--- config.mk ---
export PLATFORM = ihp-sg13g2
export DESIGN_NAME = dds_freq_sched
export DESIGN_NICKNAME = d
export VERILOG_FILES = /design/src/rtl/dds_freq_sched.sv
export SDC_FILE = /design/constraint.sdc
export NUM_CORES = 1
export LEC_CHECK = 0
export BUFFER_PORTS_ARGS = -buffer_cell sg13g2_buf_2
export CAP_MARGIN = 20
export CORE_ASPECT_RATIO = 1.4
export CORE_MARGIN = 22
export CORE_UTILIZATION = 40
export DETAILED_ROUTE_END_ITERATION = 7
export HOLD_SLACK_MARGIN = 0.02
export SLEW_MARGIN = 5
export SYNTH_ARGS = -nofsm -noshare
export SYNTH_HDL_FRONTEND = slang
export SYNTH_SLANG_ARGS = --single-unit
--- constraint.sdc ---
create_clock -name clk -period 4.5 [get_ports clk]
set_input_delay 0.9 -clock clk [delete_from_list [all_inputs] [get_ports clk]]
set_output_delay 0.9 -clock clk [all_outputs]
set_load 0.05 [all_outputs]
--- src/rtl/dds_freq_sched.sv ---
// dds_freq_sched
//   Frequency-word scheduler for the DDS core. Owns the tuning word K (the
//   phase-accumulator increment) and publishes every new value over a
//   valid/ready handshake.
//   Manual mode: inc/dec pulses step K by a decade step chosen by step_idx.
//   Sweep mode:  K ramps from sweep_start to sweep_stop by sweep_step, each
//                point held for 'dwell' cycles after it has been accepted.
//
// Ports
//   clk, rst      system clock, synchronous active-high reset
//   inc_pulse     one-cycle increase request (manual mode only)
//   dec_pulse     one-cycle decrease request (manual mode only)
//   step_pulse    one-cycle request to advance step_idx (0..5, wraps)
//   sweep_en      level; rising edge starts a sweep, low aborts one
//   sweep_start   first K of the sweep
//   sweep_stop    last K of the sweep
//   sweep_step    K increment per sweep point (0 behaves as 1)
//   dwell         hold cycles per sweep point (0 behaves as 1)
//   k_ready       DDS core accepts k_out this cycle
//   k_out         current tuning word
//   k_valid       k_out is new and not yet accepted
//   step_idx      manual step index selecting 1,10,100,1e3,1e4,1e5
//   sweeping      high while a sweep is in progress
//   sweep_done    one-cycle pulse once sweep_stop has been accepted

module dds_freq_sched #(
  parameter int            KW      = 24,
  parameter logic [KW-1:0] MIN_K   = KW'(1),
  parameter logic [KW-1:0] MAX_K   = {KW{1'b1}},
  parameter int            DWELL_W = 16
) (
  input  logic               clk,
  input  logic               rst,
  input  logic               inc_pulse,
  input  logic               dec_pulse,
  input  logic               step_pulse,
  input  logic               sweep_en,
  input  logic [KW-1:0]      sweep_start,
  input  logic [KW-1:0]      sweep_stop,
  input  logic [KW-1:0]      sweep_step,
  input  logic [DWELL_W-1:0] dwell,
  input  logic               k_ready,
  output logic [KW-1:0]      k_out,
  output logic               k_valid,
  output logic [2:0]         step_idx,
  output logic               sweeping,
  output logic               sweep_done
);

  localparam int KW1 = KW + 1;

  typedef enum logic [1:0] {MANUAL, SW_PUB, SW_DWELL} state_t;

  state_t             state, state_nxt;
  logic [KW-1:0]      k_nxt, stop_q, stop_nxt, step_q, step_nxt;
  logic [KW-1:0]      start_c, stop_c;
  logic [DWELL_W-1:0] dwell_q, dwell_nxt, cnt_q, cnt_nxt;
  logic [2:0]         idx_nxt;
  logic               valid_nxt, done_nxt, up_q, up_nxt, arm_q, arm_nxt, en_q;
  logic               stall, transfer;
  logic [KW:0]        k_w, min_w, max_w, stop_w, sstep_w, man_step;
  logic [KW:0]        man_up, man_dn, sw_up, sw_dn;

  function automatic logic [KW:0] decade(input logic [2:0] idx);
    case (idx)
      3'd0:    decade = KW1'(1);
      3'd1:    decade = KW1'(10);
      3'd2:    decade = KW1'(100);
      3'd3:    decade = KW1'(1000);
      3'd4:    decade = KW1'(10000);
      default: decade = KW1'(100000);
    endcase
  endfunction

  // Comparisons are done one bit wider so a full-range MAX_K never turns
  // into a constant comparison.
  function automatic logic [KW-1:0] clamp_k(input logic [KW-1:0] v);
    logic [KW:0] w;
    w = {1'b0, v};
    if (w < {1'b0, MIN_K})      clamp_k = MIN_K;
    else if (w > {1'b0, MAX_K}) clamp_k = MAX_K;
    else                        clamp_k = v;
  endfunction

  assign stall    = k_valid & ~k_ready;
  assign transfer = k_valid & k_ready;
  assign sweeping = (state != MANUAL);

  assign start_c  = clamp_k(sweep_start);
  assign stop_c   = clamp_k(sweep_stop);

  // All K arithmetic is one bit wider than K so carries and borrows are
  // visible before saturating; nothing ever wraps.
  assign k_w      = {1'b0, k_out};
  assign min_w    = {1'b0, MIN_K};
  assign max_w    = {1'b0, MAX_K};
  assign stop_w   = {1'b0, stop_q};
  assign sstep_w  = {1'b0, step_q};
  assign man_step = decade(step_idx);
  assign man_up   = (k_w + man_step > max_w) ? max_w : k_w + man_step;
  assign man_dn   = (k_w < min_w + man_step) ? min_w : k_w - man_step;
  assign sw_up    = (k_w + sstep_w > stop_w) ? stop_w : k_w + sstep_w;
  assign sw_dn    = (k_w < stop_w + sstep_w) ? stop_w : k_w - sstep_w;

  // Next-state logic. k_valid defaults to "still pending unless accepted";
  // any new word overrides that. Nothing that changes k_out may fire while
  // a word is stalled, which is how stalled requests get dropped.
  always_comb begin
    state_nxt = state;
    k_nxt     = k_out;
    valid_nxt = k_valid & ~k_ready;
    idx_nxt   = step_idx;
    done_nxt  = 1'b0;
    arm_nxt   = arm_q;
    stop_nxt  = stop_q;
    step_nxt  = step_q;
    dwell_nxt = dwell_q;
    cnt_nxt   = cnt_q;
    up_nxt    = up_q;

    if (step_pulse)
      idx_nxt = (step_idx == 3'd5) ? 3'd0 : step_idx + 3'd1;

    // A rising edge of sweep_en arms a start that waits until no word is
    // stalled; dropping sweep_en disarms it.
    if (!sweep_en)  arm_nxt = 1'b0;
    else if (!en_q) arm_nxt = 1'b1;

    case (state)
      MANUAL: begin
        if (arm_q && sweep_en && !stall) begin
          state_nxt = SW_PUB;
          k_nxt     = start_c;
          valid_nxt = 1'b1;
          arm_nxt   = 1'b0;
          stop_nxt  = stop_c;
          step_nxt  = (sweep_step == '0) ? KW'(1) : sweep_step;
          dwell_nxt = (dwell == '0) ? DWELL_W'(1) : dwell;
          up_nxt    = (start_c <= stop_c);
        end else if (!stall && (inc_pulse ^ dec_pulse)) begin
          if (inc_pulse && k_w != max_w) begin
            k_nxt     = man_up[KW-1:0];
            valid_nxt = 1'b1;
          end else if (dec_pulse && k_w != min_w) begin
            k_nxt     = man_dn[KW-1:0];
            valid_nxt = 1'b1;
          end
        end
      end
      SW_PUB: begin
        if (!sweep_en) begin
          state_nxt = MANUAL;
        end else if (transfer) begin
          if (k_out == stop_q) begin
            done_nxt  = 1'b1;
            state_nxt = MANUAL;
          end else begin
            state_nxt = SW_DWELL;
            cnt_nxt   = dwell_q;
          end
        end
      end
      SW_DWELL: begin
        if (!sweep_en) begin
          state_nxt = MANUAL;
        end else if (cnt_q <= DWELL_W'(1)) begin
          k_nxt     = up_q ? sw_up[KW-1:0] : sw_dn[KW-1:0];
          valid_nxt = 1'b1;
          state_nxt = SW_PUB;
        end else begin
          cnt_nxt = cnt_q - DWELL_W'(1);
        end
      end
      default: state_nxt = MANUAL;
    endcase
  end

  // en_q follows sweep_en during reset so a level held through reset is
  // not mistaken for a fresh start request.
  always_ff @(posedge clk) begin
    if (rst) begin
      state      <= MANUAL;
      k_out      <= MIN_K;
      k_valid    <= 1'b1;
      step_idx   <= 3'd0;
      sweep_done <= 1'b0;
      arm_q      <= 1'b0;
      en_q       <= sweep_en;
      stop_q     <= MIN_K;
      step_q     <= KW'(1);
      dwell_q    <= DWELL_W'(1);
      cnt_q      <= '0;
      up_q       <= 1'b1;
    end else begin
      state      <= state_nxt;
      k_out      <= k_nxt;
      k_valid    <= valid_nxt;
      step_idx   <= idx_nxt;
      sweep_done <= done_nxt;
      arm_q      <= arm_nxt;
      en_q       <= sweep_en;
      stop_q     <= stop_nxt;
      step_q     <= step_nxt;
      dwell_q    <= dwell_nxt;
      cnt_q      <= cnt_nxt;
      up_q       <= up_nxt;
    end
  end

endmodule
# After elaboration in Yosys (flattened, before gate mapping)
# Cells that the tools add are included.
# totals
output_inout_bits	30
word_cells	117
ff_bits	114
# op_classes
n_lt_le_gt_ge	8
add_sub_neg	8
bitwise	7
n_mux	43
n_reduce_logical	18
n_eq_ne	21
# op_table
op	n
24-bit two-way mux	14
16-bit two-way mux	6
17-bit case mux with 5 select lines	1
24-bit by 24-bit adder with 25-bit output	2
24-bit by 25-bit less-than comparator with 1-bit output	2
24-bit by 1-bit less-than comparator with 1-bit output, second input constant	2
24-bit case mux with 2 select lines	1
16-bit case mux with 2 select lines	1
1-bit by 25-bit adder with 25-bit output, first input constant	1
24-bit by 17-bit adder with 25-bit output	1
25-bit by 24-bit > comparator with 1-bit output	1
25-bit by 24-bit > comparator with 1-bit output, second input constant	1
24-bit equality test	1
24-bit <= comparator	1
24-bit zero test	1
24-bit by 1-bit != test with 1-bit output, second input constant	1
24-bit != test, second input constant	1
24-bit by 17-bit subtractor with 24-bit output	1
24-bit subtractor	1
16-bit by 1-bit <= comparator with 1-bit output, second input constant	1
16-bit zero test	1
16-bit by 1-bit subtractor with 16-bit output, second input constant	1
2-bit != test, second input constant	7
2-bit two-way mux	6
other kinds (25)	49

# Longest topological paths before layout
# Gate-level depths: netlist (run 1).
# logic_depth
depth_word	10
depth_mapped	25
ltp_nobuf	16

# Least setup slack after synthesis (run 1)
# Ideal clock, no wire load.
# synth_timing
path_kind	reg2reg
start	register k_out[0]
end	register k_out[20]
path_slack_ns	1.637
arrival_time_ns	2.725
path_stages_with_launch	21
synth_period_minus_slack_ns	2.863
required_ns	4.362
cell_sequence	dfrbpq_1 > buf_8 > a22oi_1 > buf_4 > nor4_2 > o21ai_1 > buf_4 > a221oi_1 > xnor2_1 > xnor2_1 > nand3_1 > or4_1 > or4_1 > nand2_1 > a221oi_1 > nor2_2 > buf_8 > mux2_1 > nor3_2 > nor3_1 > a221oi_1
# synth_via
elab_chain_cells	7
# synth_lines
element	line	rtl
from (decl)	43	output logic [KW-1:0] k_out,
from (signal assigned)	196	k_out <= k_nxt;
24-bit by 24-bit adder with 25-bit output, or another cell as far along	102	assign sw_up = (k_w + sstep_w > stop_w) ? stop_w : k_w + sstep_w;
25-bit by 24-bit > comparator with 1-bit output, or another cell as far along	102	
24-bit two-way mux, on equally long branches	102, 100, 144	
24-bit two-way mux, on equally long branches	167, 141	
24-bit two-way mux, on equally long branches	166, 140	
24-bit two-way mux, on equally long branches	164, 131	
24-bit case mux with 2 select lines	129	case (state)
# Several ways; a longest one is shown, not always the timed one. The select of a mux whose other input is x is not followed.
# A chain may end at the register's enable or synchronous reset.

# Worst setup path after layout (run 1)
# layout_timing
start	register step_q[1]
end	register k_out[22]
# layout_via
elab_chain_cells	7
# layout_lines
element	line	rtl
from (decl)	55	logic [KW-1:0] k_nxt, stop_q, stop_nxt, step_q, step_nxt;
from (signal assigned)	203	step_q <= step_nxt;
24-bit by 24-bit adder with 25-bit output, on equally long branches	103, 102	
24-bit by 25-bit less-than comparator with 1-bit output / 25-bit by 24-bit > comparator with 1-bit output (equally long branches)	103, 102	
24-bit two-way mux, on equally long branches	103, 102	
24-bit two-way mux (*)	167	k_nxt = up_q ? sw_up[KW-1:0] : sw_dn[KW-1:0];
24-bit two-way mux (*)	166	end else if (cnt_q <= DWELL_W'(1)) begin
24-bit two-way mux (*)	164	if (!sweep_en) begin
24-bit case mux with 2 select lines (*)	129	
# Every way passes the cells marked *; elsewhere a longest branch is shown, timed or not. The select of a mux whose other input is x is not followed.

==> flow_metrics.tcl, run 1 <==
set metrics [dict create \
    setup_tns_ps 0 \
    track_usage_pct 11.99 \
    cts.path.max_buffers 3 \
    period_share_pct 87.20 \
    grt_max_degree 17 \
    totalPowerFinal_mw 5.308 \
    rows 82 \
    place_area_um2 28530 \
    fp.dieW_um 267.2 \
    tap_cells 0 \
    stdcell_count 2639 \
    die_h_um 356.5 \
    hold_depth 2 \
    cpMaxStageDelayCell "a221oi_1" \
    n_antenna_cell 0 \
    peakVddDrop_v 0.006186 \
    relSlewSlack_pct 69.64 \
    synth_comb_area_leader "simple AND/OR/NAND/NOR gates" \
    slowest_delay_ps 470 \
    syn_inst 2443 \
    cts_sinks 114 \
    clock_skew_ps 20.70 \
    ctsRootBufferMaster "buf_16" \
    status "complete, but fails checks" \
    synth_area_per_cell_um2 11.42 \
    setup_viol 0 \
    synthMuxAreaShare_pct 1.821 \
    antenna_found_initial 0 \
    rsz0062_at_grt "false" \
    critPathMaxFanout 8 \
    mostFrequentLayoutCell "nand2_1" \
    drv_fanout 1 \
    worst_slew_pin_slew_ps 761.3 \
    tritoncts "done" \
    fillers 4406 \
    worstPathCellList "buf_1 > a22oi_1 > nor4_2 > o21ai_1 > nand2_2 > a221oi_1 > a21oi_1 > mux2_1 > o21ai_1 > or4_1 > nand2_1 > a221oi_1 > nor2_2 > buf_1 > nand2_2 > o21ai_1 > a221oi_1 > or3_1" \
    synth_area_um2 27900 \
    ys_warn_count 1 \
    routed-wl-metal3_um 35990 \
    reg2regPathDepth 18 \
    fmax_mhz 254.8 \
    cp-end-kind "flop" \
    hold_viol_final 0 \
    ys_ff_latch 114 \
    synth-seq-area-share_pct 20.02 \
    wirelength_um 89290 \
    placedCellCount 2576 \
    grt_pass1_vias 17470 \
    leakagePower_nw 2516 \
    dp_hpwl_um 73930 \
    wire_per_inst_um 33.83 \
    hold_buffers 0 \
    hp-class "reg -> reg" \
    fin_nets 2722 \
    port_buffers 124 \
    drt_drc_violations_left 0 \
    worstSkewPairLatency_ps 300 \
    metal2_length_um 40290 \
    drive_above_1_share_pct 7.313 \
    power_density_nw_per_um2 172.2 \
    gr-total-overflow 0 \
    final_cell_mix "nand2_1, o21ai_1, a21oi_1" \
    initial_core_util_pct 40.42 \
    vias_per_cell 7.240 \
    fin_crit_ps 3924 \
    ys_types 40 \
    ios 125 \
    clk_pin_slew_worst_paths_ps 20 \
    ant_nets 0 \
    dieArea_um2 95260 \
    violations "fanout limit" \
    synth_compound_area_share_pct 24.46 \
    drtIter0Drc 2186 \
    cts_resized 0 \
    critPathRequiredTime_ps 4680 \
    area_growth_pct 10.48 \
    crit_path_start_kind "flop" \
    maxSlewViolCount 0 \
    maxCapViolations 0 \
    synth-main-ff-cell "dfrbpq_1" \
    coreArea_um2 69030 \
    dr_wl_metal4_um 12860 \
    cts_inserted_buffers 49 \
    via_count 19110 \
    gp_congestion 0.6128 \
    firstDrtPassIters 7 \
    critical_path_class "reg -> reg" \
    htreeDepth 5 \
    synth_xor_area_share_pct 9.365 \
    stdcell_area_um2 30820 \
    cts_setup_buffers 0 \
    grt_pass1_wl_um 130000 \
    arrival_ps 4100 \
    synth_simple_gate_area_share_pct 32.57 \
]
stage by stage:
step | setup WS [ps] | hold slack (ps) | utilization (%)
floorplan | 1637 | 276.8 | -
global placement | 812.9 | 286.4 | 41.32
detailed placement | 721.6 | 292.4 | 41.32
CTS | 649.6 | 298.2 | 44.65
global route | 220.3 | 315.7 | 44.65
finish | 576.0 | 298.1 | 44.65
kinds of logic after synthesis:
kind of cell / after synthesis
simple gates: 1049
xor+xnor: 180
mux: 28
compound gates: 675
other cells: 1
flops: 114
buf+inv: 396
area by class of cell:
| class | instances | area, um^2 | share of cell area, % |
|---|---|---|---|
| clock buffers | 49 | 2223 | 7.211 |
| clock inverters | 14 | 76.20 | 0.2472 |
| inverters | 93 | 508.0 | 1.648 |
| multi-input cells | 1932 | 19030 | 61.75 |
| flip-flops and latches | 114 | 5585 | 18.12 |
| tie cells | 114 | 827.4 | 2.684 |
| repair buffers | 323 | 2571 | 8.341 |
flip-flops by register name, indices dropped and copies added, names as in the netlist, 2 cells and up:
signal,flops
state,2
step_idx,3
step_q,24
stop_q,24
k_out,24
dwell_q,16
cnt_q,16
power by group:
group | internal (mW) | switching (mW) | total, mW
sequential | 1.43 | 0.0497 | 1.48
combinational | 0.592 | 1.10 | 1.69
clock | 1.58 | 0.553 | 2.14
metal layers:
layer	vias to the layer above	share of wire (%)	GRT usage (%)
Metal1	8763	-	-
Metal5	-	0.17	0
Metal4	35	14	2.449
Metal2	8886	45	30.76
Metal3	1422	40	16.63
path summary, 6_finish.rpt:
path	from	to	slack, ps
worst max register to register	step_q[1]	k_out[22]	580
worst max-delay path	step_q[1]	k_out[22]	580
worst min-delay path	dwell_q[1]	dwell_q[1]	300
worst min register to register	dwell_q[1]	dwell_q[1]	300
critical path, delay by kind of cell (launching register included):
family / cells / cell delay, ps
AO/OA/AOI/OAI: 8 / 1800
multiplexers: 1 / 190
buffers and inverters: 2 / 460
AND/OR/NAND/NOR: 7 / 1140
flip-flops: 1 / 200
cell usage after synthesis, types with 4 or more instances:
cell type  instances  area share, %
buf_8             11           0.93
a221oi_1          77            4.0
xnor2_1          130            6.8
nor2_1           209            5.4
nand3b_1          10           0.46
nand2b_1          60            2.0
a21o_1            39            1.8
inv_1             92            1.8
or4_1             10           0.52
dfrbpq_1         114             20
buf_4             24            1.2
nor4_1            60            2.3
nor2_2             4           0.16
and2_1            39            1.3
nand2_1          316            8.2
or3_1             15           0.68
mux2_1            28            1.8
a21oi_1          211            6.9
nand4_1           44            1.7
buf_2             55            1.8
or2_1             41            1.3
buf_1            210            5.5
nand3_1           80            2.6
nand2_2            4           0.16
xor2_1            50            2.6
a22oi_1           73            2.8
and4_1             7           0.36
nor3_1            80            2.6
nor2b_1           41            1.3
and3_1            21           0.96
o21ai_1          273            8.9
Power figures use the tool's default switching activity.
==> run 2, diff against run 1 <==
--- a/config.mk
+++ b/config.mk
@@ -12,6 +12,7 @@
 export CORE_UTILIZATION = 40
 export DETAILED_ROUTE_END_ITERATION = 7
 export HOLD_SLACK_MARGIN = 0.02
+export RECOVER_POWER = 25
 export SLEW_MARGIN = 5
 export SYNTH_ARGS = -nofsm -noshare
 export SYNTH_HDL_FRONTEND = slang
==> flow_metrics.tcl, run 2 (synthesized netlist as in run 1, its figures left out) <==
set metrics [dict create \
    status "complete, but fails checks" \
    relSlewSlack_pct 70.58 \
    reg2regPathDepth 18 \
    post-place-ws_ps 721.6 \
    hold_viol_final 0 \
    maxCapViolations 0 \
    port_buffers 124 \
    fillers 4412 \
    leakagePower_nw 2517 \
    peakVddDrop_v 0.006157 \
    rsz0062_at_grt "false" \
    power_density_nw_per_um2 172.2 \
    grt_max_degree 17 \
    worstSkewPairLatency_ps 300 \
    metal2_length_um 40440 \
    drive_above_1_share_pct 6.442 \
    routed-wl-metal3_um 35970 \
    ctsRootBufferMaster "buf_16" \
    critPathMaxFanout 8 \
    fp.dieW_um 267.2 \
    maxSlewViolCount 0 \
    antenna_found_initial 0 \
    fin_nets 2722 \
    setup_tns_ps 0 \
    place_area_um2 28530 \
    r2r_end "k_out[22]" \
    clock_skew_ps 18.54 \
    crit_path_start_kind "flop" \
    dp_hpwl_um 73930 \
    stdcell_area_um2 30780 \
    gr-total-overflow 0 \
    period_share_pct 87.08 \
    wirelength_um 89080 \
    gp_congestion 0.6128 \
    mostFrequentLayoutCell "nand2_1" \
    cts.path.max_buffers 3 \
    area_growth_pct 10.33 \
    die_h_um 356.5 \
    htreeDepth 5 \
    coreArea_um2 69030 \
    n_antenna_cell 0 \
    rows 82 \
    cts_sinks 114 \
    wire_per_inst_um 33.76 \
    worstHoldStart "dwell_q[1]" \
    violations "fanout limit" \
    final_cell_mix "nand2_1, o21ai_1, buf_1" \
    worst_slew_pin_slew_ps 737.7 \
    fin_ws_ps 581.5 \
    grt_pass1_wl_um 130000 \
    arrival_ps 4090 \
    grt_pass1_vias 17470 \
    placedCellCount 2576 \
    tritoncts "done" \
    ios 125 \
    hold_buffers 0 \
    vias_per_cell 7.251 \
    clk_pin_slew_worst_paths_ps 20 \
    firstDrtPassIters 7 \
    via_count 19140 \
    ant_nets 0 \
    highest_layer "Metal5" \
    hold_depth 2 \
    track_usage_pct 11.99 \
    cp-end-kind "flop" \
    timing.rr.start "step_q[1]" \
    fin_crit_ps 3919 \
    critical_path_class "reg -> reg" \
    cts_setup_buffers 0 \
    initial_core_util_pct 40.42 \
    r2r_setup_slack_ps 580 \
    dieArea_um2 95260 \
    totalPowerFinal_mw 5.302 \
    cts_resized 0 \
    tap_cells 0 \
    fmax_mhz 255.2 \
    largestRegisters "k_out (24), step_q (24), stop_q (24)" \
    min_to "dwell_q[1]" \
    critPathRequiredTime_ps 4670 \
    hp-class "reg -> reg" \
    cts_inserted_buffers 49 \
    drv_fanout 1 \
    stdcell_count 2639 \
    setup_viol 0 \
    drtIter0Drc 2241 \
    drt_drc_violations_left 0 \
    dr_wl_metal4_um 12510 \
]
-- run 2: cell types whose count changed in the layout (fill, tap and decap cells not counted) --
cell   previous run  this run
buf_2           125       102
buf_1           198       221
-- run 2: worst max-delay path by stage --
stage,startpoint,endpoint,slack (ps),cells past startpoint
6_report,step_q[1],k_out[22],580,18
5_1_grt,step_q[1],k_out[1],220,18
4_1_cts,step_q[1],k_out[22],650,18
3_5_place_dp,step_q[1],k_out[22],720,18
3_3_place_gp,step_q[1],k_out[22],810,18
2_1_floorplan,k_out[0],k_out[20],1640,20
-- run 2: worst max-delay path, cell delays in order (launching register included) --
cell and delay, ps:
dfrbpq_1 200, buf_1 170, a22oi_1 240, nor4_2 160
o21ai_1 410, nand2_2 160, a221oi_1 470, a21oi_1 230
mux2_1 200, o21ai_1 100, or4_1 250, nand2_1 70
a221oi_1 140, nor2_2 100, buf_1 270, nand2_2 260
o21ai_1 130, a221oi_1 70, or3_1 150
-- run 2: stage by stage --
stage / hold WS [ps] / util, %
global route: 315.7 / 44.59
floorplan: 276.8 / -
global placement: 286.4 / 41.32
CTS: 298.2 / 44.65
finish: 297.6 / 44.59
detailed placement: 292.4 / 41.32
-- run 2: layer usage --
metal	up-vias	global-route usage, %
Metal1	8761	-
Metal2	8876	30.76
Metal3	1467	16.63
Metal4	32	2.449
Metal5	-	0
-- run 2: final cells by class --
| cell class | instances | area, um^2 | share of cell area (%) |
|---|---|---|---|
| clock buffers | 49 | 2223 | 7.220 |
| clock inverters | 14 | 76.20 | 0.2476 |
| inverters | 93 | 508.0 | 1.650 |
| multi-input cells | 1932 | 19030 | 61.84 |
| flip-flops and latches | 114 | 5585 | 18.14 |
| tie cells | 114 | 827.4 | 2.688 |
| repair buffers | 323 | 2529 | 8.216 |
-- run 2: report_power, final --
group / internal, mW / switching (mW) / total, mW
Clock: 1.58 / 0.550 / 2.14
Sequential: 1.43 / 0.0496 / 1.48
Combinational: 0.588 / 1.10 / 1.69
